`src/rtl/dds9959_cmd_rx.sv`:
```
// AD9959 command receiver: decodes sequencer commands into SPI write frames
// followed by an IO_UPDATE pulse.
module dds9959_cmd_rx #(
    parameter logic [3:0] BOARD_IDX = 4'h0,
    parameter int         CLK_DIV   = 4,
    parameter int         IOUP_W    = 4
) (
    input  logic        wClk_i,
    input  logic        wReset_i,
    input  logic        wDDSTrig_i,
    input  logic [3:0]  wDDSBrdIdx_i,
    input  logic [36:0] wAD9959Cmd_i,
    output logic        wHWReady_o,
    output logic        rCsb_o,
    output logic        rSclk_o,
    output logic        rSdio_o,
    output logic        rIOUpdate_o,
    output logic [1:0]  rErr_o
);

    typedef enum logic [1:0] {
        IDLE,
        SHIFT,
        CSHOLD,
        IOUP
    } state_e;

    localparam logic [7:0] DIV_LAST  = 8'(CLK_DIV - 1);
    localparam logic [7:0] IOUP_LAST = 8'(IOUP_W - 1);

    state_e      state_q, state_d;
    logic [39:0] frame_q, frame_d;
    logic [5:0]  len_q, len_d;
    logic [5:0]  bit_q, bit_d;
    logic [7:0]  div_q, div_d;
    logic        sclk_q, sclk_d;
    logic [1:0]  err_q, err_d;
    logic        ready_q, ready_d;

    logic [4:0]  op;
    logic [31:0] pay;
    logic [39:0] new_frame;
    logic [5:0]  new_len;
    logic        op_ok;
    logic        hit;
    logic        div_end;
    logic        last_bit;

    assign op       = wAD9959Cmd_i[36:32];
    assign pay      = wAD9959Cmd_i[31:0];
    assign hit      = wDDSTrig_i && (wDDSBrdIdx_i == BOARD_IDX);
    assign div_end  = (div_q == DIV_LAST);
    assign last_bit = (bit_q == (len_q - 6'd1));

    // Frames are left-aligned so the MSB of any length sits at bit 39.
    always_comb begin
        new_frame = '0;
        new_len   = '0;
        op_ok     = 1'b1;
        unique case (1'b1)
            (op == 5'h1): begin
                new_frame = {8'h00, pay[3:0], 4'h0, 24'h0};
                new_len   = 6'd16;
            end
            (op == 5'h2): begin
                new_frame = {8'h04, pay};
                new_len   = 6'd40;
            end
            (op == 5'h3): begin
                new_frame = {8'h05, 2'b00, pay[13:0], 16'h0};
                new_len   = 6'd24;
            end
            (op == 5'h4): begin
                new_frame = {8'h06, 11'h0, 1'b1, 2'b00, pay[9:0], 8'h0};
                new_len   = 6'd32;
            end
            default: op_ok = 1'b0;
        endcase
    end

    always_ff @(posedge wClk_i or negedge wReset_i) begin
        if (!wReset_i) begin
            state_q <= IDLE;
            frame_q <= '0;
            len_q   <= '0;
            bit_q   <= '0;
            div_q   <= '0;
            sclk_q  <= 1'b0;
            err_q   <= 2'b00;
            ready_q <= 1'b1;
        end else begin
            state_q <= state_d;
            frame_q <= frame_d;
            len_q   <= len_d;
            bit_q   <= bit_d;
            div_q   <= div_d;
            sclk_q  <= sclk_d;
            err_q   <= err_d;
            ready_q <= ready_d;
        end
    end

    always_comb begin
        state_d = state_q;
        case (state_q)
            IDLE:    if (hit && op_ok) state_d = SHIFT;
            SHIFT:   if (div_end && sclk_q && last_bit) state_d = CSHOLD;
            CSHOLD:  if (div_end) state_d = IOUP;
            IOUP:    if (div_q == IOUP_LAST) state_d = IDLE;
            default: state_d = IDLE;
        endcase
    end

    always_comb begin
        frame_d = frame_q;
        len_d   = len_q;
        bit_d   = bit_q;
        div_d   = div_q;
        sclk_d  = sclk_q;
        err_d   = err_q;
        err_d[1] = err_q[1] | (hit && (state_q == IDLE) && !op_ok);
        err_d[0] = err_q[0] | (hit && (state_q != IDLE));
        case (state_q)
            IDLE: begin
                if (hit && op_ok) begin
                    frame_d = new_frame;
                    len_d   = new_len;
                    bit_d   = '0;
                    div_d   = '0;
                    sclk_d  = 1'b0;
                end
            end
            SHIFT: begin
                if (div_end) begin
                    div_d  = '0;
                    sclk_d = !sclk_q;
                    if (sclk_q) begin
                        frame_d = {frame_q[38:0], 1'b0};
                        bit_d   = bit_q + 6'd1;
                    end
                end else begin
                    div_d = div_q + 8'd1;
                end
            end
            CSHOLD: div_d = div_end ? 8'd0 : div_q + 8'd1;
            IOUP:   div_d = (div_q == IOUP_LAST) ? 8'd0 : div_q + 8'd1;
            default: div_d = '0;
        endcase
        ready_d = (state_d == IDLE);
    end

    always_comb begin
        wHWReady_o  = ready_q;
        rCsb_o      = (state_q != SHIFT);
        rSclk_o     = (state_q == SHIFT) && sclk_q;
        rSdio_o     = (state_q == SHIFT) && frame_q[39];
        rIOUpdate_o = (state_q == IOUP);
        rErr_o      = err_q;
    end

endmodule

```
`config.mk`:
```
export PLATFORM = asap7
export DESIGN_NAME = dds9959_cmd_rx
export DESIGN_NICKNAME = d
export VERILOG_FILES = /design/src/rtl/dds9959_cmd_rx.sv
export SDC_FILE = /design/constraint.sdc
export NUM_CORES = 1
export LEC_CHECK = 0
export BUFFER_PORTS_ARGS = -buffer_cell BUFx2_ASAP7_75t_R
export CAP_MARGIN = 20
export CORE_MARGIN = 3
export CORE_UTILIZATION = 59
export CORNER = BC
export DETAILED_ROUTE_END_ITERATION = 8
export PLACE_DENSITY_LB_ADDON = 0.12
export SLEW_MARGIN = 20
export SYNTH_ARGS = -nofsm -noshare
export SYNTH_HDL_FRONTEND = slang
export SYNTH_SLANG_ARGS = --single-unit
export TNS_END_PERCENT = 1
```
`constraint.sdc`:
```
# times in ps, capacitances in fF
create_clock -name wClk_i -period 536 [get_ports wClk_i]
set_input_delay 80.4 -clock wClk_i [delete_from_list [all_inputs] [get_ports wClk_i]]
set_output_delay 80.4 -clock wClk_i [all_outputs]
set_load 2 [all_outputs]
```
Yosys cells after proc, flatten, opt, wreduce, memory -nomap -nowiden
Cells that the tools add are included.
{"block": "word_totals", "elab_cells": 69, "out_inout_bits": 7, "inputBits": 44, "ff_bits": 66}
{"block": "classes", "n_eq_ne": 13, "add_sub_neg": 3, "mux": 22, "n_bitwise": 2, "n_reduce_logical": 21}
{"operator": "one-hot mux 35 bit (4 select lines)", "n": 1}
{"operator": "2-to-1 mux 40 bit", "n": 3}
{"operator": "one-hot mux 40 bit (2 select lines)", "n": 1}
{"operator": "one-hot mux 6 bit (4 select lines)", "n": 1}
{"operator": "2-to-1 mux 6 bit", "n": 3}
{"operator": "2-to-1 mux 8 bit", "n": 2}
{"operator": "one-hot mux 8 bit (2 select lines)", "n": 1}
{"operator": "one-hot mux 6 bit (2 select lines)", "n": 1}
{"operator": "equality test 5 x 2 -> 1 bit, second input constant", "n": 2}
{"operator": "logical AND 1 bit", "n": 9}
{"operator": "adder 8 x 1 -> 8 bit, second input constant", "n": 1}
{"operator": "equality test 8 x 2 -> 1 bit, second input constant", "n": 1}
{"operator": "2-to-1 mux 2 bit", "n": 4}
{"operator": "one-hot mux 2 bit (4 select lines)", "n": 1}
{"operator": "adder 6 x 1 -> 6 bit, second input constant", "n": 1}
{"operator": "equality test 6 bit", "n": 1}
{"operator": "!= test 2 bit, second input constant", "n": 3}
{"operator": "subtractor 6 x 1 -> 6 bit, second input constant", "n": 1}
{"operator": "equality test 5 x 1 -> 1 bit, second input constant", "n": 1}
{"operator": "equality test 5 x 3 -> 1 bit, second input constant", "n": 1}
{"operator": "equality test 2 bit, second input constant", "n": 2}
{"operator": "logical NOT 2 bit", "n": 2}
{"operator": "logical NOT 4 bit", "n": 1}
{"operator": "AND reduction 4 bit", "n": 1}
{"operator": "11 further kinds", "n": 16}

Logic depth before layout (Yosys ltp)
{"block": "depth", "depth_word": 7, "ltp_mapped": 8, "mapped_depth_nobuf": 6}

Worst setup path after synthesis
OpenSTA, ideal clock, no wires.
{"block": "synth_timing", "path_type": "flip-flop to output port", "from": "register state_q[0]", "to": "output rSdio_o", "required_time_ps": 455.6, "path_buffers": 2, "arrival_ps": 169.6, "slack_ps": 286.0, "stages_incl_launch_ff": 7, "cell_sequence": "DFFASRHQNx1 > INVx1 > AND2x2 > INVx1 > BUFx2 > BUFx3 > NOR2x1"}
{"block": "synth_between", "elab_chain_len": 2}
{"item": "start, declared", "line": "31", "text": "state_e state_q, state_d;"}
{"item": "start signal, assigned", "line": "92", "text": "state_q <= state_d;"}
{"item": "equality test 2 x 1 -> 1 bit", "line": "156", "text": "rSdio_o = (state_q == SHIFT) && frame_q[39];"}
{"item": "logical AND 1 bit", "line": "156"}
{"item": "end, declared", "line": "16", "text": "output logic rSdio_o,"}
No other way between the ends.

Worst setup path in the final report
Same ends and word-level chain as after synthesis.

==> impl_metrics.csv <==
group,metric,value,unit
sta,tightest_slew,215,ps
worst_hold_path,hp-class,"flop to flop",
place,gp_congestion,0.554,
clock_network,cts.path.max_buffers,2,
sta,fmax,2840,MHz
routing,drt_iter0_drc,125,
clock_network,cts_hold_buf,0,
critical_path,crit_start,"state_q[0]",
clock_network,cts.reportedPaths.clkPinSlew,25,ps
global_route,grt_pass1_wl,1890,um
die,core_area,87.7,sq um
synth,ys_ff_latch,63,
synth,yosysWarningCount,1,
clock_network,clockRootBuffer,"BUFx2",
synth,yosysUniqueCellTypes,31,
global_route,grt_use_m2,0.140,
critical_path,rr_startpoint,"state_q[0]",
cells_and_area,antenna_cells,0,
clock_network,worstSkewPairLatency,47,ps
sta,skew,4.04,ps
routing,wl_per_cell,2.20,um
routing,vias,4123,
clock_network,postCtsSetupBuffers,0,
critical_path,ff2ff_path_depth,6,
routing,routed_via_density,7.48,
sta,relSlewSlack,0.327,
sta,setup_viol,0,
sta,min_period_over_period,0.656,
cells_and_area,drive_gt1_frac,0.215,
synth,syn_area,54.4,sq um
sta,rsz0062_at_grt,"no",
power,p_leak,34.5,nW
critical_path,reg2reg_setup_slack,212,ps
place,post-dp-hpwl,882,um
clock_network,post_cts_resized,0,
global_route,grt_max_degree,64,
global_route,grt_usage,0.0591,
cells_and_area,layout_common_cells,"DFFASRHQNx1 (63), TIEHIx1 (63), BUFx2 (59)",
critical_path,path_class,"flop to output port",
critical_path,worst_ep_required_time,456,ps
clock_network,numCtsBuffers,9,
place,numPortBuffers,50,
global_route,grt_overflow,0,
cells_and_area,area_delta_synth_final,14.1,%
die,ios,51,
die,fp-row-count,34,
place,place_area,60.4,sq um
sta,finalSetupTns,0,ps
sta,finalHoldViolCount,0,
die,die_h,15.6,um
global_route,use_m4,0.0254,
critical_path,r2r-end,"frame_q[17]",
synth,syn_inst,382,
routing,wirelength,1210,um
critical_path,arrival,271,ps
die,start_util,0.619,
sta,slew_violations,0,
routing,dr.pass1.iters,4,
cells_and_area,fin_area,62.0,sq um
die,die_x,15.6,um
critical_path,path_max_fanout,54,
global_route,busiest_layer,"M2",
global_route,grt_pass1_vias,3619,
synth,avgSynthCellArea,0.142,sq um
critical_path,start_kind,"flop",
synth,ys_seq_area_frac,0.439,
critical_path,endpoint_kind,"output port",
routing,route.detailed.drc,0,
routing,drt.antenna.violating_nets,0,
cells_and_area,fin_nets,522,
power,power.total,284,uW
clock_network,htree_num_levels,3,
clock_network,cts_tree,"done",
power,p_per_area,4570,nW/um^2
sta,fin_crit,352,ps
clock_network,cts.sinks,63,
power,peakVddDrop,0.00145,V
global_route,m3_usage,0.104,
flow_run,maxCapViolCount,0,
critical_path,crit_end,"rSdio_o",
die,dieArea,243,sq um
status,outcome,"finished clean",
==> final cells by class <==
class                      count  area, sq um
fill                         493         25.7
tap                           68         1.98
timing repair buffer          52         3.82
tie                           63         2.76
multi-input combinational    238         25.7
inverter                      51         2.23
sequential                    63         23.9
clock buffer                  11         1.12
clock inverter                 5        0.467
==> sequential cells by signal, indices dropped and copies added, names as in the netlist <==
name,cells
len_q,3
frame_q,40
state_q,2
wHWReady_o,1
sclk_q,1
rErr_o,2
div_q,8
bit_q,6
==> cell families (layout without fill, tap and decap cells) <==
family | after synthesis | after routing | synth area share
compound gates | 146 | 146 | 0.309
flops | 63 | 63 | 0.439
simple gates | 89 | 89 | 0.156
other cells | 1 | 63 | 0.000805
xor+xnor | 3 | 3 | 0.00885
buf+inv | 80 | 119 | 0.0861
==> synthesized netlist by cell type <==
master,number,area share
AND2x2,13,0.021
AND3x1,15,0.024
AND4x1,7,0.013
AND5x1,2,0.0043
AO21x1,50,0.080
AO221x1,24,0.064
AO22x1,2,0.0048
AO32x1,8,0.017
AOI21x1,5,0.011
AOI22x1,2,0.0054
BUFx2,18,0.024
BUFx3,7,0.011
BUFx4f,2,0.0043
BUFx6f,2,0.0054
DFFASRHQNx1,63,0.44
INVx1,51,0.041
NAND2x1,17,0.027
NAND2x2,1,0.0027
NAND3x1,2,0.0059
NOR2x1,14,0.023
NOR3x2,1,0.0054
OA211x2,6,0.013
OA21x2,10,0.019
OAI21x1,19,0.041
OAI22x1,20,0.054
OR2x2,2,0.0032
OR3x1,8,0.013
OR4x1,6,0.011
OR5x1,1,0.0021
TIEHIx1,1,0.00080
XNOR2x2,3,0.0089
==> worst max-delay path: stages, from the launching register on <==
cell,delay [ps]
DFFASRHQNx1,60
INVx1,29
AND2x2,70
INVx1,29
NOR2x1,11
BUFx2,17
==> worst min path at each step <==
| stage | start | end | slack [ps] | depth (start not counted) |
|---|---|---|---|---|
| floorplan | rErr_o[1] | rErr_o[1] | 36 | 1 |
| global placement | frame_q[31] | frame_q[31] | 38 | 1 |
| detailed placement | rErr_o[1] | rErr_o[1] | 38 | 1 |
| CTS | frame_q[34] | frame_q[35] | 37 | 1 |
| global route | frame_q[34] | frame_q[35] | 38 | 1 |
| finish | rErr_o[1] | rErr_o[1] | 38 | 1 |
==> stage by stage <==
stage / cells / setup slack (ps) / hold slack, ps / util
floorplan: 444 / 286 / 35.8 / -
global placement: 535 / 218 / 37.5 / 0.689
detailed placement: 535 / 213 / 37.6 / 0.689
CTS: 551 / 185 / 37.4 / 0.707
global route: 551 / 176 / 38.5 / 0.707
finish: 551 / 184 / 37.7 / 0.707
==> power breakdown <==
part           internal [mW]  switching, mW
clock network         0.0544         0.0732
logic                0.00742         0.0154
registers              0.133       0.000360
==> routing by layer <==
metal	share of wire	wire length [um]
M3	0.45	544
M5	0.044	53
M7	0	0
M4	0.17	207
M2	0.34	407
M6	0	0
Note: power is estimated with default switching activity, not from simulation.
